==> config.mk <==
export PLATFORM = asap7
export DESIGN_NAME = alu_op_issue
export DESIGN_NICKNAME = d
export VERILOG_FILES = /design/src/rtl/alu_pkg.sv /design/src/rtl/alu_op_dec.sv /design/src/rtl/alu_op_issue.sv
export SDC_FILE = /design/constraint.sdc
export NUM_CORES = 1
export LEC_CHECK = 0
export BUFFER_PORTS_ARGS = -buffer_cell BUFx4_ASAP7_75t_R
export CAP_MARGIN = 30
export CORE_MARGIN = 1
export CORE_UTILIZATION = 30
export CORNER = TC
export CTS_CLUSTER_DIAMETER = 15
export DETAILED_ROUTE_END_ITERATION = 12
export PLACE_DENSITY_LB_ADDON = 0.1
export SYNTH_ARGS = -nofsm -noshare
export SYNTH_HDL_FRONTEND = slang
export SYNTH_SLANG_ARGS = --single-unit
==> constraint.sdc <==
# times in ps, capacitances in fF
create_clock -name clk -period 320 [get_ports clk]
set_clock_uncertainty 5 [all_clocks]
set_input_delay 32 -clock clk [delete_from_list [all_inputs] [get_ports clk]]
set_output_delay 32 -clock clk [all_outputs]
set_load 0.5 [all_outputs]
==> src/rtl/alu_pkg.sv <==
// Shared constants and the issue-entry type for the ALU decode-and-issue stage.
package alu_pkg;

  localparam int XLEN    = 32;
  localparam int NUM_OPS = 10;

  localparam logic [6:0] OP_RTYPE = 7'b0110011;
  localparam logic [6:0] OP_ITYPE = 7'b0010011;

  localparam logic [2:0] F3_ADD  = 3'b000;
  localparam logic [2:0] F3_SLL  = 3'b001;
  localparam logic [2:0] F3_SLT  = 3'b010;
  localparam logic [2:0] F3_SLTU = 3'b011;
  localparam logic [2:0] F3_XOR  = 3'b100;
  localparam logic [2:0] F3_SR   = 3'b101;
  localparam logic [2:0] F3_OR   = 3'b110;
  localparam logic [2:0] F3_AND  = 3'b111;

  localparam logic [6:0] F7_BASE = 7'b0000000;
  localparam logic [6:0] F7_ALT  = 7'b0100000;

  localparam int OP_ADD  = 0;
  localparam int OP_SUB  = 1;
  localparam int OP_XOR  = 2;
  localparam int OP_OR   = 3;
  localparam int OP_AND  = 4;
  localparam int OP_SLL  = 5;
  localparam int OP_SLTU = 6;
  localparam int OP_SRL  = 7;
  localparam int OP_SRA  = 8;
  localparam int OP_SLT  = 9;

  typedef struct packed {
    logic [NUM_OPS-1:0] op_en;
    logic [XLEN-1:0]    rs1;
    logic [XLEN-1:0]    rs2;
    logic [4:0]         rd;
    logic               illegal;
  } issue_t;

endpackage

==> src/rtl/alu_op_dec.sv <==
// Combinational RV32I ALU decoder: instruction -> one-hot op enable, operand B, illegal.
// Build macro ALU_ITYPE_EN adds decoding of opcode 0010011 with immediate operand B.
module alu_op_dec
  import alu_pkg::*;
(
  input  logic [31:0]        instr,
  input  logic [31:0]        rs2_data,
  output logic [NUM_OPS-1:0] op_en,
  output logic [31:0]        opb,
  output logic               illegal
);

  logic [6:0]         opcode;
  logic [2:0]         funct3;
  logic [6:0]         funct7;
  logic               is_r;
  logic               is_i;
  logic               f7_base;
  logic               f7_alt;
  logic               f7_ok;
  logic               shift_op;
  logic [NUM_OPS-1:0] cand;
  logic [31:0]        b_sel;
  logic               unused_fields;

  assign opcode  = instr[6:0];
  assign funct3  = instr[14:12];
  assign funct7  = instr[31:25];
  assign is_r    = (opcode == OP_RTYPE);
  assign f7_base = (funct7 == F7_BASE);
  assign f7_alt  = (funct7 == F7_ALT);
  assign unused_fields = ^{instr[24:15], instr[11:7]};

`ifdef ALU_ITYPE_EN
  assign is_i  = (opcode == OP_ITYPE);
  assign b_sel = is_i ? {{20{instr[31]}}, instr[31:20]} : rs2_data;
`else
  assign is_i  = 1'b0;
  assign b_sel = rs2_data;
`endif

  // For I-type, instr[31:25] is immediate, so funct7 only constrains the shifts.
  always_comb begin
    cand     = '0;
    f7_ok    = 1'b0;
    shift_op = 1'b0;
    case (funct3)
      F3_ADD: begin
        if (is_r && f7_alt) cand[OP_SUB] = 1'b1;
        else                cand[OP_ADD] = 1'b1;
        f7_ok = is_i || f7_base || f7_alt;
      end
      F3_SLL: begin
        cand[OP_SLL] = 1'b1;
        f7_ok        = f7_base;
        shift_op     = 1'b1;
      end
      F3_SLT: begin
        cand[OP_SLT] = 1'b1;
        f7_ok        = is_i || f7_base;
      end
      F3_SLTU: begin
        cand[OP_SLTU] = 1'b1;
        f7_ok         = is_i || f7_base;
      end
      F3_XOR: begin
        cand[OP_XOR] = 1'b1;
        f7_ok        = is_i || f7_base;
      end
      F3_SR: begin
        if (f7_alt) cand[OP_SRA] = 1'b1;
        else        cand[OP_SRL] = 1'b1;
        f7_ok    = f7_base || f7_alt;
        shift_op = 1'b1;
      end
      F3_OR: begin
        cand[OP_OR] = 1'b1;
        f7_ok       = is_i || f7_base;
      end
      F3_AND: begin
        cand[OP_AND] = 1'b1;
        f7_ok        = is_i || f7_base;
      end
      default: ;
    endcase

    op_en   = '0;
    illegal = 1'b1;
    opb     = rs2_data;
    if ((is_r || is_i) && f7_ok) begin
      op_en   = cand;
      illegal = 1'b0;
      opb     = shift_op ? {27'b0, b_sel[4:0]} : b_sel;
    end
  end

endmodule

==> src/rtl/alu_op_issue.sv <==
// Decode-and-issue stage: decodes on the input side and issues through a 2-entry skid buffer.
// Build macro ALU_ITYPE_EN enables I-type ALU decoding inside alu_op_dec.
module alu_op_issue #(
  parameter int XLEN    = 32,
  parameter int NUM_OPS = 10
) (
  input  logic               clk,
  input  logic               rst_n,
  input  logic               flush,
  input  logic               in_valid,
  output logic               in_ready,
  input  logic [XLEN-1:0]    in_instr,
  input  logic [XLEN-1:0]    in_rs1_data,
  input  logic [XLEN-1:0]    in_rs2_data,
  output logic               out_valid,
  input  logic               out_ready,
  output logic [NUM_OPS-1:0] out_op_en,
  output logic [XLEN-1:0]    out_rs1_data,
  output logic [XLEN-1:0]    out_rs2_data,
  output logic [4:0]         out_rd_addr,
  output logic               out_illegal
);
  import alu_pkg::*;

  // Handshake: a side transfers on any rising edge where its valid and ready are both 1.
  // in_ready is a flop equal to !skid_valid, so no combinational path reaches it.

  logic [NUM_OPS-1:0] dec_op_en;
  logic [XLEN-1:0]    dec_opb;
  logic               dec_illegal;
  issue_t             dec_entry;

  issue_t main_q, main_d, skid_q, skid_d;
  logic   main_valid_q, main_valid_d;
  logic   skid_valid_q, skid_valid_d;
  logic   in_ready_q, in_ready_d;
  logic   in_fire, out_fire;

  alu_op_dec u_dec (
    .instr    (in_instr),
    .rs2_data (in_rs2_data),
    .op_en    (dec_op_en),
    .opb      (dec_opb),
    .illegal  (dec_illegal)
  );

  always_comb begin
    dec_entry.op_en   = dec_op_en;
    dec_entry.rs1     = in_rs1_data;
    dec_entry.rs2     = dec_opb;
    dec_entry.rd      = in_instr[11:7];
    dec_entry.illegal = dec_illegal;
  end

  assign in_fire  = in_valid && in_ready_q;
  assign out_fire = main_valid_q && out_ready;

  always_comb begin
    main_d       = main_q;
    skid_d       = skid_q;
    main_valid_d = main_valid_q;
    skid_valid_d = skid_valid_q;
    if (flush) begin
      main_valid_d = 1'b0;
      skid_valid_d = 1'b0;
    end else if (!main_valid_q) begin
      // skid is never occupied while main is empty
      if (in_fire) begin
        main_d       = dec_entry;
        main_valid_d = 1'b1;
      end
    end else if (out_fire) begin
      if (skid_valid_q) begin
        main_d       = skid_q;
        skid_valid_d = 1'b0;
      end else if (in_fire) begin
        main_d = dec_entry;
      end else begin
        main_valid_d = 1'b0;
      end
    end else if (in_fire) begin
      skid_d       = dec_entry;
      skid_valid_d = 1'b1;
    end
    in_ready_d = !skid_valid_d;
  end

  always_ff @(posedge clk or negedge rst_n) begin
    if (!rst_n) begin
      main_q       <= '0;
      skid_q       <= '0;
      main_valid_q <= 1'b0;
      skid_valid_q <= 1'b0;
      in_ready_q   <= 1'b1;
    end else begin
      main_q       <= main_d;
      skid_q       <= skid_d;
      main_valid_q <= main_valid_d;
      skid_valid_q <= skid_valid_d;
      in_ready_q   <= in_ready_d;
    end
  end

  assign in_ready     = in_ready_q;
  assign out_valid    = main_valid_q;
  assign out_op_en    = main_q.op_en;
  assign out_rs1_data = main_q.rs1;
  assign out_rs2_data = main_q.rs2;
  assign out_rd_addr  = main_q.rd;
  assign out_illegal  = main_q.illegal;

endmodule

==> asap7_excerpts/config.mk <==
# From asap7/config.mk (excerpt)
# A value set with ?= is a default, which the design's own settings replace.
export DONT_USE_CELLS          = *x1p*_ASAP7* *xp*_ASAP7*
export DONT_USE_CELLS          += SDF* ICG*
export MIN_ROUTING_LAYER       ?= M2
export MIN_CLK_ROUTING_LAYER   ?= M4
export MAX_ROUTING_LAYER       ?= M7
==> asap7_excerpts/tech.lef <==
# From asap7/lef/asap7_tech_1x_201209.lef (excerpt)
LAYER M2
  TYPE ROUTING ;
  DIRECTION HORIZONTAL ;
  WIDTH 0.018 ;
  PITCH 0.045 0.036 ;
END M2
LAYER M3
  TYPE ROUTING ;
  DIRECTION VERTICAL ;
  PITCH 0.036 ;
  WIDTH 0.018 ;
END M3
LAYER M4
  TYPE ROUTING ;
  DIRECTION HORIZONTAL ;
  PITCH 0.048 ;
  WIDTH 0.024 ;
END M4
LAYER M5
  TYPE ROUTING ;
  DIRECTION VERTICAL ;
  PITCH 0.048 ;
  WIDTH 0.024 ;
END M5
LAYER M6
  TYPE ROUTING ;
  DIRECTION HORIZONTAL ;
  PITCH 0.064 ;
  WIDTH 0.032 ;
END M6
LAYER M7
  TYPE ROUTING ;
  DIRECTION VERTICAL ;
  PITCH 0.064 ;
  WIDTH 0.032 ;
  TYPE ROUTING ;
  DIRECTION VERTICAL ;
END M7
# From asap7/lef/asap7sc7p5t_28_R_1x_220121a.lef (excerpt)
SITE asap7sc7p5t
  CLASS CORE ;
  SIZE 0.054 BY 0.270 ;
END asap7sc7p5t
==> asap7_excerpts/setRC.tcl <==
# From asap7/setRC.tcl (excerpt)
# Resistance in kohm and capacitance in fF, per um of wire. Final timing uses extracted values instead.
set_layer_rc -layer M2 -resistance 4.62311E-02 -capacitance 1.84542E-01
set_layer_rc -layer M3 -resistance 3.63251E-02 -capacitance 1.53955E-01
set_layer_rc -layer M4 -resistance 2.03083E-02 -capacitance 1.89434E-01
set_layer_rc -layer M5 -resistance 1.93005E-02 -capacitance 1.71593E-01
set_layer_rc -layer M6 -resistance 1.18619E-02 -capacitance 1.76146E-01
set_layer_rc -layer M7 -resistance 1.25311E-02 -capacitance 1.47030E-01
set_wire_rc -signal -resistance 3.23151E-02 -capacitance 1.73323E-01
set_wire_rc -clock -resistance 5.13971E-02 -capacitance 1.44549E-01
==> asap7_excerpts/cells.lib <==
/* Parts of the Liberty data used for synthesis and timing (excerpt, values as in the source). It
   holds, for a selection of cell families, the type with the most instances after synthesis (run
   1). It also covers part of the worst setup path after synthesis (run 1). Delay tables are given
   for some arcs of that path, cut to the rows and columns near its slews and loads. Where several
   tables fit an arc's edges, the slowest sets its delay; tables that set no delay on this path are
   left out. Further tables are examples, with their first few index points only. Units and nominal
   conditions, the same in each file, are given once. Other cells, attributes and tables are
   omitted. */
/* asap7/lib/NLDM/asap7sc7p5t_AO_RVT_TT_nldm_211120.lib.gz */
library (asap7sc7p5t_AO_RVT_TT_nldm_211120) {
  delay_model : table_lookup;
  capacitive_load_unit (1,ff);
  leakage_power_unit : "1pW";
  time_unit : "1ps";
  voltage_unit : "1V";
  input_threshold_pct_fall : 50;
  input_threshold_pct_rise : 50;
  nom_temperature : 25;
  nom_voltage : 0.7;
  output_threshold_pct_fall : 50;
  output_threshold_pct_rise : 50;
  slew_lower_threshold_pct_fall : 10;
  slew_lower_threshold_pct_rise : 10;
  slew_upper_threshold_pct_fall : 90;
  slew_upper_threshold_pct_rise : 90;
  operating_conditions (PVT_0P7V_25C) {
    process : 1;
    temperature : 25;
    voltage : 0.7;
  }
  lu_table_template (delay_template_7x7_x1) {
    variable_1 : input_net_transition;
    variable_2 : total_output_net_capacitance;
  }
  cell (AO21x1_ASAP7_75t_R) {
    area : 0.08748;
    pin (Y) {
      direction : output;
      function : "(A1 * A2) + (B)";
      timing () {
        related_pin : "B";
        timing_sense : positive_unate;
        timing_type : combinational;
        when : "(!A1 * A2)";
        cell_fall (delay_template_7x7_x1) {
          index_1 ("10, 20");
          index_2 ("0.72, 1.44");
          values ( \
            "22.0584, 25.1099", \
            "24.6174, 27.6486" \
          );
        }
      }
    }
    pin (A1) {
      direction : input;
      capacitance : 0.556025;
    }
    pin (A2) {
      direction : input;
      capacitance : 0.57002;
    }
    pin (B) {
      direction : input;
      capacitance : 0.570737;
    }
  }
  cell (AO22x1_ASAP7_75t_R) {
    area : 0.13122;
    leakage_power () {
      value : 109.675;
    }
    pin (Y) {
      direction : output;
      function : "(A1 * A2) + (B1 * B2)";
    }
    pin (A1) {
      direction : input;
      capacitance : 0.373286;
    }
    pin (A2) {
      direction : input;
      capacitance : 0.408576;
    }
    pin (B1) {
      direction : input;
      capacitance : 0.396932;
    }
    pin (B2) {
      direction : input;
      capacitance : 0.423442;
    }
  }
}
/* asap7/lib/NLDM/asap7sc7p5t_INVBUF_RVT_TT_nldm_220122.lib.gz */
library (asap7sc7p5t_INVBUF_RVT_TT_nldm_211120) {
  cell (BUFx2_ASAP7_75t_R) {
    area : 0.0729;
    leakage_power () {
      value : 136.426;
    }
    pin (Y) {
      direction : output;
      function : "A";
    }
    pin (A) {
      direction : input;
      capacitance : 0.534279;
    }
  }
  cell (INVx1_ASAP7_75t_R) {
    area : 0.04374;
    leakage_power () {
      value : 51.1588;
    }
    pin (Y) {
      direction : output;
      function : "!A";
    }
    pin (A) {
      direction : input;
      capacitance : 0.619928;
    }
  }
}
/* asap7/lib/NLDM/asap7sc7p5t_SEQ_RVT_TT_nldm_220123.lib */
library (asap7sc7p5t_SEQ_RVT_TT_nldm_220123) {
  lu_table_template (delay_template_7x7) {
    variable_1 : input_net_transition;
    variable_2 : total_output_net_capacitance;
  }
  power_lut_template (passive_power_template_7x1) {
    variable_1 : input_transition_time;
  }
  cell (DFFASRHQNx1_ASAP7_75t_R) {
    area : 0.37908;
    leakage_power () {
      value : 288.555;
    }
    pin (QN) {
      direction : output;
      function : "IQN";
      timing () {
        related_pin : "CLK";
        timing_sense : non_unate;
        timing_type : rising_edge;
        cell_rise (delay_template_7x7) {
          index_1 ("5, 10");
          index_2 ("1.44, 2.88, 5.76, 11.52");
          values ( \
            "56.4726, 65.0016, 79.1087, 103.387", \
            "58.1956, 66.7304, 80.8384, 105.117" \
          );
        }
      }
    }
    pin (CLK) {
      direction : input;
      capacitance : 0.462899;
      internal_power () {
        when : "(!D * !RESETN * !SETN * !QN)";
        rise_power (passive_power_template_7x1) {
          index_1 ("5, 10, 20");
          values ( \
            "0.267014, 0.264108, 0.259228" \
          );
        }
      }
    }
    pin (D) {
      direction : input;
      capacitance : 0.561679;
    }
    pin (RESETN) {
      direction : input;
      capacitance : 0.73979;
    }
    pin (SETN) {
      direction : input;
      capacitance : 1.07945;
    }
    ff (IQN,IQNN) {
      clear : "!SETN";
      clocked_on : "CLK";
      next_state : "!D";
      preset : "!RESETN";
    }
  }
}
/* asap7/lib/NLDM/asap7sc7p5t_SIMPLE_RVT_TT_nldm_211120.lib.gz */
library (asap7sc7p5t_SIMPLE_RVT_TT_nldm_211120) {
  lu_table_template (delay_template_7x7_x1) {
    variable_1 : input_net_transition;
    variable_2 : total_output_net_capacitance;
  }
  cell (NOR2x1_ASAP7_75t_R) {
    area : 0.08748;
    pin (Y) {
      direction : output;
      function : "(!A * !B)";
      timing () {
        related_pin : "A";
        timing_sense : negative_unate;
        timing_type : combinational;
        cell_fall (delay_template_7x7_x1) {
          index_1 ("20, 40, 80, 160");
          index_2 ("1.44, 2.88, 5.76");
          values ( \
            "16.4268, 21.2972, 30.6636", \
            "21.9899, 28.065, 37.7846", \
            "29.4085, 37.7984, 50.833", \
            "39.8485, 51.2644, 69.1063" \
          );
        }
      }
    }
    pin (A) {
      direction : input;
      capacitance : 1.00136;
    }
    pin (B) {
      direction : input;
      capacitance : 1.01718;
    }
  }
  cell (OR2x2_ASAP7_75t_R) {
    area : 0.08748;
    pin (Y) {
      direction : output;
      function : "(A) + (B)";
      timing () {
        related_pin : "B";
        timing_sense : positive_unate;
        timing_type : combinational;
        cell_fall (delay_template_7x7_x1) {
          index_1 ("10, 20, 40");
          index_2 ("1.44, 2.88");
          values ( \
            "24.0987, 27.5225", \
            "27.3217, 30.7461", \
            "33.2661, 36.7419" \
          );
        }
      }
    }
    pin (A) {
      direction : input;
      capacitance : 0.506717;
    }
    pin (B) {
      direction : input;
      capacitance : 0.520764;
    }
  }
}
### After elaboration in Yosys (flattened, before gate mapping)

Index checks and enable logic that the tools add are counted.

* logic and storage cells: 69
* register bits after elaboration: 163
* input bits: 101

* bitwise operators: 2
* reduce and logical (&&, ||, !) cells: 13
* muxes and demuxes: 31
* equal/unequal tests: 10

Operator list (count)
* 80-bit 2-to-1 mux: 4
* 32-bit 2-to-1 mux: 2
* 1-bit 2-to-1 mux: 21
* 7-bit by 6-bit == test with 1-bit output (second input constant): 2
* 3-bit == test (second input constant): 4
* 10-bit 2-to-1 mux: 1
* 7-bit zero test: 1
* 3-bit by 2-bit == test with 1-bit output (second input constant): 2
* 6-bit OR reduction: 1
* 1-bit logical AND: 4
* 2-bit 2-to-1 mux: 2
* 4-bit AND reduction: 1
* 2-bit OR reduction: 2
* 3-bit by 1-bit == test with 1-bit output (second input constant): 1
* 3-bit zero test: 1
* 2-bit by 1-bit != test with 1-bit output (second input constant): 1
* 1-bit NOT: 2
* 1-bit one-hot mux with 2 select lines: 1
* 2-bit AND reduction: 1
* 1-bit zero test: 1
* 1-bit logical OR: 1

### Longest topological paths before layout

Gate-level depths: netlist (run 1).

* depth in word-level cells: 9
* depth in mapped cells: 8
* gate-level depth less buffers: 5

### By module

From an unflattened synthesis (run 1), not the netlist that was laid out.

* cell total of the unflattened synthesis: 881
* area total of the unflattened synthesis: 126.831 µm²

Modules (own cells, without submodules)
* alu_op_issue: area each 118.914 µm², cells an instance 809, instances 1, sequential area each 61.790 µm²
* alu_op_dec: area each 7.917 µm², cells an instance 72, instances 1, sequential area each 0.000 µm²

### Worst setup path after synthesis (run 1)

Ideal clock, no wire load.

* path kind: flip-flop to flip-flop
* start point: register main_valid_q (netlist: out_valid)
* end point: register main_q, in the netlist out_rs2_data[26]
* path slack: 18.2 ps
* data arrival time: 276.5 ps
* clock period less this slack: 301.8 ps
* cell stages (with the launch flop): 9
* path buffers: 3
* cell sequence: DFFASRHQNx1 -> NOR2x1 -> OR2x2 -> BUFx3 -> AO21x1 -> BUFx2 -> BUFx2 -> AOI22x1 -> AO22x1

* longest elaborated chain between the ends: 3

RTL lines
* start: declaration: RTL line alu_op_issue.sv:34 `logic main_valid_q, main_valid_d;`
* start signal: assignment: RTL line alu_op_issue.sv:98 `main_valid_q <= main_valid_d;`
* 1-bit logical AND: RTL line alu_op_issue.sv:56 `assign out_fire = main_valid_q && out_ready;`
* 2-bit by 1-bit != test with 1-bit output (no line)
* 2-bit AND reduction (no line)
* end signal: assignment: RTL line alu_op_issue.sv:96 `main_q <= main_d;`
* end: declaration: RTL line alu_op_issue.sv:33 `issue_t main_q, main_d, skid_q, skid_d;`

Several ways; a longest one is shown, not always the timed one.
A chain may end at the register's enable or synchronous reset.

### Worst setup path in the final report (run 1)

* start point: register main_valid_q (netlist: out_valid)
* end point: register main_q, in the netlist out_op_en[3]

Same word-level chain as after synthesis.

### Cells and area after synthesis (run 1), for the excerpt's cell types

Instances and area
* INVx1: count 170, area of all instances 7.436 µm²
* DFFASRHQNx1: count 163, area of all instances 61.790 µm²
* AO22x1: count 94, area of all instances 12.335 µm²
* AO21x1: count 90, area of all instances 7.873 µm²
* BUFx2: count 47, area of all instances 3.426 µm²
* NOR2x1: count 18, area of all instances 1.575 µm²
* OR2x2: count 3, area of all instances 0.262 µm²
* types not in the excerpt (23): count 192, area of all instances 21.710 µm²
* total: count 777, area of all instances 116.407 µm²

### Worst setup path after synthesis (run 1), arc by arc

Ideal clock, no wire load.

* path kind: flip-flop to flip-flop
* clock arrival at the launching flip-flop: 0.0 ps

Arcs
* DFFASRHQNx1: pins CLK to QN, transitions rise to rise, input transition 0.0 ps, load 4.30 fF, cell delay 70.2 ps, arrival at the output 70.2 ps
* NOR2x1: pins A to Y, transitions rise to fall, input transition 51.1 ps, load 2.09 fF, cell delay 27.1 ps, arrival at the output 97.3 ps
* OR2x2: pins B to Y, transitions fall to fall, input transition 28.5 ps, load 0.63 fF, cell delay 27.9 ps, arrival at the output 125.2 ps
* BUFx3: pins A to Y, transitions fall to fall, input transition 8.9 ps, load 4.50 fF, cell delay 22.3 ps, arrival at the output 147.5 ps
* AO21x1: pins B to Y, transitions fall to fall, input transition 14.8 ps, load 0.53 fF, cell delay 22.5 ps, arrival at the output 170.0 ps
* BUFx2: pins A to Y, transitions fall to fall, input transition 9.1 ps, load 4.10 fF, cell delay 25.1 ps, arrival at the output 195.1 ps
* BUFx2: pins A to Y, transitions fall to fall, input transition 18.3 ps, load 9.77 fF, cell delay 38.2 ps, arrival at the output 233.3 ps
* AOI22x1: pins B1 to Y, transitions fall to rise, input transition 36.8 ps, load 0.42 fF, cell delay 18.7 ps, arrival at the output 252.1 ps
* AO22x1: pins B2 to Y, transitions rise to rise, input transition 20.2 ps, load 0.56 fF, cell delay 24.4 ps, arrival at the output 276.5 ps

* data arrival time: 276.5 ps
* required time: 294.7 ps
* path slack: 18.2 ps

==> results.ini, run 1 <==
[status]
run_status=finished clean

[global_routing]
grt_remaining_overflow=0
grt_first_pass_wirelength_um=4777
grt_usage=0.08032
grt_max_degree=50
grt_pass1_vias=8783

[critical_path]
endpoint=out_op_en[3]
required_ps=393
r2r_cells=6
startpoint=out_valid
critPathLaunchType=flip-flop
r2r_slack_ps=15
r2r_start=out_valid
crit_type=reg -> reg
r2r_end=out_op_en[3]
crit_arrival_ps=379
crit_path_max_fanout=37
end_kind=flip-flop

[logic_synthesis]
yosys.area_share.adder=0
netlist_area_sq_um=116.4
synthCells=777
synth_compound_area_frac=0.2727
yosys.area_share.xor_xnor=0.001378
yosysSeqAreaShare=0.5308
avgSynthCellArea_sq_um=0.1498
synth_comb_area_leader=compound AO/OA/AOI/OAI gates
synth_seq_cells=163
yosysUniqueCellTypes=30
yosysWarnings=1
synthSimpleGateAreaFrac=0.08492

[finish]
layout.nets=1371
area_growth_pct=38.55
final_cells=1427
drive_above_1_share=0.3796
n_antenna_cell=0

[die]
fp.dieW_um=21.70
die_h_um=21.70
die-area_sq_um=470.8
rows=72
initial_core_util=0.3046
coreArea_sq_um=382.1
boundaryPins=183

[drt]
wl_m4_um=212
wl_m2_um=1226
routed_via_density=6.428
antenna_left=0
routedWlPerCell_um=2.140
drtIter0Drc=120
post-route-drc-count=0
drtPass1Iterations=3
top_layer_used=M5
m3_length_um=1500
num_vias=9173
wirelength_um=3054

[timing]
post-route-period-util=0.9545
fin_crit_ps=305.4
drv_slew=0
worst_pin_slew_ps=204.1
timing.fmax_ghz=3.274
rsz0062_at_grt=no
finalHoldViolations=0
slew_headroom=0.3623
fin_setup_tns_ps=0
setup_viol=0

[placement]
port_buffers=172
place.gp.congestion=0.5289
dp.cells=1220
hpwl_um=1934

[pwr]
switchingPower_uw=465.7
cellPowerDensity_mw_per_mm2=10580
ir_worst_vdd_v=0.003281
power.share.switching=0.2728
p_clk_frac=0.332
internal_power_uw=1241
power_uw=1707
p_seq_frac=0.411
power_frac_comb=0.257
leakage_uw=0.1172

[clocking]
clk_pin_slew_ps=16
htree_levels=4
clock_latency_ps=87
postCtsSetupBuffers=0
cts_tree=built
clock_sinks=163
clockBufferDepth=2
numCtsBuffers=17
cts-resized-gates=0
clock-root-buffer=BUFx4

[job]
maxCapViolations=0

[min_path]
worstHoldPathType=in -> reg

==> Yosys cell counts <==
cell           n  area [sq um]
NOR3x1         1        0.1604
AND2x2        36         3.149
AO32x1        14         1.633
AOI22x1       28         4.082
OR5x1          3        0.3499
OAI21x1        2        0.2333
BUFx12f        2        0.5249
TIEHIx1        1       0.04374
AO22x2        20         2.916
OR4x1          4        0.4082
NOR2x1        18         1.575
AO22x1        94         12.33
BUFx2         47         3.426
AND3x1        28         2.449
DFFASRHQNx1  163         61.79
OR3x1          3        0.2624
AO221x1        1        0.1458
BUFx6f         6        0.8748
XOR2x2         1        0.1604
AOI21x1        2        0.2333
NAND2x1        3        0.2624
AND4x1         3        0.3062
INVx1        170         7.436
OR2x2          3        0.2624
AO21x2        20         2.041
AO21x1        90         7.873
OA21x2         1        0.1021
BUFx3          6        0.5249
AND5x1         6        0.6998
OAI22x1        1        0.1458
==> metrics by stage <==
stage                     hold slack [ps]  worst slack (ps)  utilization  cell area [sq um]
after CTS                         0.03898             13.98       0.4202              160.6
after floorplan                    0.3324             18.20            -              123.5
after global placement              51.16             21.32       0.3742              143.0
final                               6.723             14.56       0.4221              161.3
after global routing               0.2048             1.706       0.4221              161.3
after detailed placement            51.28             21.22       0.3742              143.0
==> critical path: stages (launching register included) <==
cell	delay, ps
DFFASRHQNx1	79
NOR2x1	30
OR2x2	31
AO21x2	42
BUFx6f	35
AO32x1	41
AO21x1	24
==> repair_timing <==
item | 4_1_cts | 5_1_grt
hold endpoints to repair | 200 | 11
hold buffers | 165 | 10
setup endpoints to repair | 0 | 0
==> state kept, by name, summed over array words and instances (netlist names) <==
| register | flops |
|---|---|
| out_rs2_data | 32 |
| skid_valid_q | 1 |
| out_op_en | 10 |
| out_rs1_data | 32 |
| out_rd_addr | 5 |
| out_valid | 1 |
| skid_q | 80 |
| out_illegal | 1 |
| in_ready | 1 |
==> how the worst min path moves through the flow <==
stage	from	end	cells after the start
global route	in_instr[30]	skid_q[70]	4
CTS	in_rs1_data[31]	skid_q[69]	4
floorplan	rst_n	in_ready	0
detailed placement	flush	out_valid	2
finish	in_instr[30]	skid_q[70]	4
global placement	flush	out_valid	2
==> per-layer routing <==
| metal | up-vias | track usage |
|---|---|---|
| M2 | 5220 | 0.1742 |
| M7 | - | 0 |
| M5 | 0 | 0.02768 |
| M1 | 3452 | - |
| M3 | 392 | 0.1640 |
| M6 | 0 | 0 |
| M4 | 109 | 0.02689 |
==> final cells by class <==
| class | instances | area, sq um |
|---|---|---|
| Clock buffer | 32 | 5.526 |
| Tie cell | 163 | 7.130 |
| Sequential cell | 163 | 61.79 |
| Timing Repair Buffer | 373 | 33.40 |
| Tap cell | 144 | 4.199 |
| Multi-Input combinational cell | 382 | 41.80 |
| Inverter | 170 | 7.436 |
| Fill cell | 2004 | 220.8 |
==> placed cells by master (no fill, tap or decap), drive strengths merged, types with 18 or more instances in the layout <==
| master | instances |
|---|---|
| AND3 | 28 |
| NOR2 | 18 |
| AO21 | 110 |
| BUF | 405 |
| DFFASRHQN | 163 |
| AO22 | 114 |
| INV | 170 |
| TIEHI | 163 |
| AND2 | 36 |
| AOI22 | 28 |
==> logic make-up after synthesis <==
logic type | after synthesis
compound gates | 273
xor+xnor | 1
buf+inv | 231
flops | 163
other cells | 1
simple gates | 108
==> power groups by stage <==
stage / clock network, uW / logic, uW / registers, uW
global route: 596 / 470 / 707
finish: 566 / 440 / 701
floorplan: 0 / 242 / 705
detailed placement: 0 / 397 / 712
CTS: 576 / 442 / 701
global placement: 0 / 396 / 712
Note: power is estimated with default switching activity, not from simulation.
==> run 2: changes to the inputs <==
==> constraint.sdc (replaced) <==
# times in ps, capacitances in fF
create_clock -name clk -period 320 [get_ports clk]
set_clock_uncertainty 5 [all_clocks]
set_input_delay 64 -clock clk [delete_from_list [all_inputs] [get_ports clk]]
set_output_delay 64 -clock clk [all_outputs]
set_load 0.5 [all_outputs]
==> results.ini, run 2 (synthesis results as in run 1) <==
[critical_path]
crit_arrival_ps=354  ; -25 ps
end_kind=flip-flop
required_ps=380  ; -13 ps
crit_type=reg -> reg
critPathLaunchType=flip-flop
crit_path_max_fanout=18  ; -51%
crit_path_top_delay_cell=DFFASRHQNx1
worstPathCellList=NOR2x1 -> AND4x1 -> BUFx3 -> AND3x1 -> AO32x1
r2r_slack_ps=26  ; +12 ps
critPathMaxStageDelay_ps=81  ; +3 ps

[die]
rows=72  ; unchanged
die-area_sq_um=470.8  ; unchanged
die_h_um=21.70  ; unchanged
initial_core_util=0.3046  ; unchanged
coreArea_sq_um=382.1  ; unchanged
fp.dieW_um=21.70  ; unchanged
boundaryPins=183  ; unchanged

[timing]
worst_pin_slew_ps=108.3  ; -95.72 ps
rsz0062_at_grt=no
hold_ws_ps=6.311  ; -0.4118 ps
fin_setup_tns_ps=0  ; unchanged
finalHoldViolations=0  ; unchanged
fin_crit_ps=293.7  ; -11.70 ps
drv_slew=0  ; unchanged
post-route-period-util=0.9179  ; -0.03656
timing.fmax_ghz=3.404  ; +4.0%
setup_viol=0  ; unchanged
slew_headroom=0.6614  ; +0.2991

[finish]
area_growth_pct=28.29
final_area_sq_um=149.3  ; -7.4%
final_util=0.3908  ; -0.03125
largest_reg_flops=80  ; unchanged
n_antenna_cell=0  ; unchanged
final_cell_mix=BUFx4, INVx1, DFFASRHQNx1, TIEHIx1, AO22x1
final_cells=1267  ; -11%
regMostFlops=skid_q
drive_above_1_share=0.2912  ; -0.08839
final_common_cell=BUFx4
layout.nets=1211  ; -12%

[global_routing]
grt_usage=0.07758  ; -0.002734
grt_max_degree=64  ; +28%
grt_pass1_vias=8070  ; -8.1%
grt_remaining_overflow=0  ; unchanged
grt_first_pass_wirelength_um=4571  ; -4.3%

[drt]
top_layer_used=M5
wl_m2_um=1219  ; -0.57%
m3_length_um=1452  ; -3.2%
wirelength_um=2988  ; -2.2%
antenna_left=0  ; unchanged
post-route-drc-count=0  ; unchanged
drtIter0Drc=213  ; +78%
routedWlPerCell_um=2.358  ; +10%
num_vias=8552  ; -6.8%
routed_via_density=6.750  ; +5.0%
drtPass1Iterations=4  ; +1
wl_m4_um=205  ; -3.3%

[clocking]
clk_pin_slew_ps=16  ; about the same
clock-root-buffer=BUFx4
clock_sinks=163  ; unchanged
clockBufferDepth=2  ; unchanged
numCtsBuffers=17  ; unchanged
cts_tree=built
htree_levels=4  ; unchanged
cts-resized-gates=0  ; unchanged
clock_latency_ps=86  ; about the same
postCtsSetupBuffers=0  ; unchanged

[pwr]
power.share.switching=0.2845  ; +0.01164
switchingPower_uw=464.5  ; -0.25%
ir_worst_vdd_v=0.003501  ; +6.7%
internal_power_uw=1168  ; -5.9%
power_frac_comb=0.243  ; -0.014
leakage_uw=0.1060  ; -9.5%
p_seq_frac=0.429  ; +0.018
p_clk_frac=0.328  ; -0.004
cellPowerDensity_mw_per_mm2=10930  ; +3.3%

[placement]
dp.cells=1220  ; unchanged
place.gp.congestion=0.5192  ; -1.8%
port_buffers=172  ; unchanged
hpwl_um=1943  ; +0.44%
placed_cell_area_sq_um=143.1  ; about the same

[min_path]
worstHoldPathType=in -> async

[status]
run_status=finished clean

[job]
maxCapViolations=0  ; unchanged

[run 2: stage by stage]
stage | worst slack [ps] | total power, uW
final | 26.26 | 1633
after global routing | 16.99 | 1696
after floorplan | 18.20 | 947.3
after CTS | 25.42 | 1651
after detailed placement | 1.958 | 1108
after global placement | 1.552 | 1107
[run 2: worst paths after layout]
| kind | from | endpoint | cells past startpoint |
|---|---|---|---|
| min in group clk | flush | out_valid | 3 |
| min reg2reg | out_op_en[1] | out_op_en[1] | 1 |
| min | rst_n | in_ready | 3 |
| max | out_valid | skid_q[70] | 5 |
| max reg2reg | out_valid | skid_q[70] | 5 |
| max in group asynchronous | rst_n | out_rs2_data[6] | 4 |
[run 2: area by class of cell]
class / instances / area [sq um]
clock buffer: 26 / 4.695
clock inverter: 6 / 0.4957
fill: 1927 / 232.8
inverter: 170 / 7.436
multi-input combinational: 382 / 41.80
sequential: 163 / 61.79
tap: 144 / 4.199
tie: 163 / 7.130
timing repair buffer: 213 / 21.80
[run 2: metal layers]
layer | global-route usage | vias up
M5 | 0.02556 | 0
M1 | - | 3132
M7 | 0 | -
M3 | 0.1536 | 376
M2 | 0.1738 | 4927
M4 | 0.02770 | 117
M6 | 0 | 0
[run 2: critical path, delay by kind of cell (launching register included)]
| kind | cells | cell delay, ps |
|---|---|---|
| AOI/OAI and AO/OA | 1 | 26 |
| buffers and inverters | 1 | 42 |
| DFF | 1 | 81 |
| and+or+nand+nor | 3 | 112 |
[run 2: power groups by stage]
stage,Combinational (uW),Sequential [uW],Clock [uW]
after floorplan,242,705,0
after global placement,395,711,0
after detailed placement,397,711,0
after global routing,425,706,565
after CTS,402,701,548
final,397,700,536
[run 2: repair_timing]
action / 4_1_cts / 5_1_grt
hold endpoints to repair: 28 / 0
setup endpoints to repair: 0 / 0
hold buffers: 15 / 0
==> run 3: changes to the inputs <==
--- a/config.mk
+++ b/config.mk
@@ -5,6 +5,7 @@
 export SDC_FILE = /design/constraint.sdc
 export NUM_CORES = 1
 export LEC_CHECK = 0
+export ABC_AREA = 1
 export BUFFER_PORTS_ARGS = -buffer_cell BUFx4_ASAP7_75t_R
 export CAP_MARGIN = 30
 export CORE_MARGIN = 1
==> results.ini, run 3 <==
[clocking]
cts_tree=built
clockBufferDepth=2  ; unchanged
clock_latency_ps=88  ; +2 ps
clock-root-buffer=BUFx4
numCtsBuffers=17  ; unchanged
clock_sinks=163  ; unchanged
htree_levels=4  ; unchanged
clk_pin_slew_ps=16  ; about the same

[pwr]
power.share.switching=0.3011  ; +0.01663
cellPowerDensity_mw_per_mm2=10850  ; -0.81%
internal_power_uw=1235  ; +5.7%
leakage_uw=0.1129  ; +6.5%
power_uw=1767  ; +8.2%
power_frac_comb=0.273  ; +0.030
p_seq_frac=0.434  ; +0.005
switchingPower_uw=532.0  ; +15%
p_clk_frac=0.293  ; -0.035
ir_worst_vdd_v=0.004059  ; +16%

[timing]
fin_crit_ps=310.4  ; +16.64 ps
slew_headroom=0.5896  ; -0.07188
finalHoldViolations=0  ; unchanged
worst_pin_slew_ps=131.3  ; +23.00 ps
drv_slew=0  ; unchanged
timing.fmax_ghz=3.222  ; -5.4%
post-route-period-util=0.9699  ; +0.05199
fin_setup_tns_ps=0  ; unchanged
setup_viol=0  ; unchanged
rsz0062_at_grt=no

[die]
boundaryPins=183  ; unchanged
initial_core_util=0.3028  ; -0.001874
die-area_sq_um=500.4  ; +6.3%
die_h_um=22.37  ; +3.1%
fp.dieW_um=22.37  ; +3.1%
rows=75  ; +4.2%
coreArea_sq_um=411.2  ; +7.6%

[min_path]
worstHoldPathType=in -> reg

[finish]
n_antenna_cell=0  ; unchanged
area_growth_pct=30.86
drive_above_1_share=0.3085  ; +0.01730
final_common_cell=BUFx4
final_cells=1411  ; +11%
layout.nets=1351  ; +12%
largest_reg_flops=80  ; unchanged
regMostFlops=skid_q
final_cell_mix=BUFx4, DFFASRHQNx1, TIEHIx1, INVx1, NOR2x1
fillCellCount=2091  ; +8.5%

[critical_path]
critPathLaunchType=flip-flop
end_kind=flip-flop
crit_arrival_ps=372  ; +18 ps
endpoint=skid_q[6]
crit_path_max_fanout=59  ; +41
startpoint=out_valid
required_ps=381  ; about the same
crit_type=reg -> reg
r2r_cells=8  ; +3
r2r_start=out_valid
r2r_end=skid_q[6]
r2r_slack_ps=10  ; -17 ps

[drt]
drtPass1Iterations=4  ; unchanged
m3_length_um=1491  ; +2.7%
drtIter0Drc=274  ; +29%
routedWlPerCell_um=2.220  ; -5.8%
num_vias=9296  ; +8.7%
wirelength_um=3133  ; +4.9%
post-route-drc-count=0  ; unchanged
antenna_left=0  ; unchanged
wl_m4_um=223  ; +8.8%
routed_via_density=6.588  ; -2.4%
wl_m2_um=1318  ; +8.1%

[logic_synthesis]
ys_async_sr_fraction=1.000  ; unchanged
avgSynthCellArea_sq_um=0.1466  ; -2.1%
yosysWarnings=1  ; unchanged
synthSimpleGateAreaFrac=0.1342  ; +0.04930
yosysSeqAreaShare=0.4964  ; -0.03444
synth.most_common_cell=DFFASRHQNx1
yosys_most_used_dff=DFFASRHQNx1
yosysUniqueCellTypes=30  ; unchanged
synth_seq_cells=163  ; unchanged
synth_top_area_cell=DFFASRHQNx1
yosysTopAreaCellShare=0.4964  ; -0.03444
synthCells=849  ; +9.3%
synth_comb_area_leader=compound AO/OA/AOI/OAI gates
yosys.area_share.adder=0  ; unchanged
netlist_area_sq_um=124.5  ; +6.9%
synth_compound_area_frac=0.2721  ; -0.0005926
synth_common_cells=DFFASRHQNx1, INVx1, NOR2x1
synth_area_leaders=DFFASRHQNx1, NOR2x1, INVx1, AOI22x1, AO21x1
yosys.area_share.xor_xnor=0  ; -0.001378

[placement]
hpwl_um=2116  ; +8.9%
place.gp.congestion=0.5465  ; +5.3%
port_buffers=172  ; unchanged
dp.cells=1306  ; +7.0%

[global_routing]
grt_pass1_vias=8791  ; +8.9%
grt_first_pass_wirelength_um=4895  ; +7.1%
grt_remaining_overflow=0  ; unchanged
grt_max_degree=60  ; -6.3%
grt_usage=0.07710  ; -0.0004792

[status]
run_status=finished clean

[job]
maxCapViolations=0  ; unchanged

==> run 3: cell count changes in the layout (fill, tap and decap cells not counted), sizes merged, moves of 6 or more <==
| cell | change |
|---|---|
| AO22 | -114 |
| AND5 | -6 |
| OAI21 | +36 |
| NOR2 | +69 |
| NAND2 | +43 |
| BUF | +65 |
| AND3 | -21 |
| AO32 | +33 |
| AO221 | +28 |
| INV | -18 |
| AOI22 | +14 |
| AO21 | -22 |
| AOI21 | +36 |
==> run 3: logic make-up after synthesis <==
logic type,Yosys count
compound gates,291
buf+inv,212
flops,163
other cells,1
simple gates,182
==> run 3: worst min path at each step <==
stage	end	cells past startpoint	slack, ps	startpoint
after detailed placement	skid_q[71]	1	52	skid_q[71]
after floorplan	in_ready	0	32	rst_n
after CTS	out_valid	3	0.004	flush
after global placement	skid_q[71]	1	51	skid_q[71]
final	skid_q[70]	3	8	in_instr[30]
after global routing	skid_q[70]	3	3	in_instr[30]
==> run 3: what timing repair did <==
action / 4_1_cts / 5_1_grt
gates cloned: 0 / 1
hold buffers: 69 / 3
setup endpoints to repair: 1 / 1
resized for setup: 2 / 2
setup buffers: 1 / 1
hold endpoints to repair: 101 / 3
==> run 3: worst max-delay path: stages (launching register included) <==
cell,delay (ps)
DFFASRHQNx1,65
BUFx3,27
NOR2x1,13
AND2x2,27
NAND2x1,23
INVx4,18
BUFx10,32
NOR2x1,22
AO21x1,21
==> run 3: power groups by stage <==
stage	clock network (uW)	registers (uW)	logic, uW
2_1_floorplan	0	766	304
3_3_place_gp	0	778	467
3_5_place_dp	0	778	468
4_1_cts	530	767	486
5_1_grt	550	775	513
6_report	518	767	482
==> run 3: area by class of cell <==
| cell class | count | area (sq um) | area share |
|---|---|---|---|
| timing repair buffer | 281 | 27.35 | 0.1679 |
| sequential | 163 | 61.79 | 0.3793 |
| tap | 150 | 4.374 | 0.02685 |
| tie | 163 | 7.130 | 0.04377 |
| clock buffer | 23 | 4.301 | 0.02640 |
| clock inverter | 7 | 0.5686 | 0.003491 |
| multi-input combinational | 473 | 50.59 | 0.3106 |
| inverter | 151 | 6.794 | 0.04171 |
==> run 3: stage by stage <==
| stage | util | hold WS (ps) | cell area [sq um] | worst slack, ps |
|---|---|---|---|---|
| 2_1_floorplan | - | 32.33 | 131.6 | 47.19 |
| 3_3_place_gp | 0.3707 | 51.48 | 152.4 | 6.143 |
| 3_5_place_dp | 0.3707 | 52.18 | 152.4 | 3.569 |
| 4_1_cts | 0.3951 | 0.003622 | 162.5 | 0.04022 |
| 5_1_grt | 0.3962 | 2.567 | 162.9 | 0.9499 |
| 6_report | 0.3962 | 8.406 | 162.9 | 9.620 |
==> run 3: metal layers <==
metal	part of all wire	track usage	vias to the layer above
M7	0	0	-
M1	-	-	3492
M4	0.071	0.02481	106
M2	0.42	0.1828	5260
M6	0	0	0
M3	0.48	0.1486	438
M5	0.031	0.02272	0
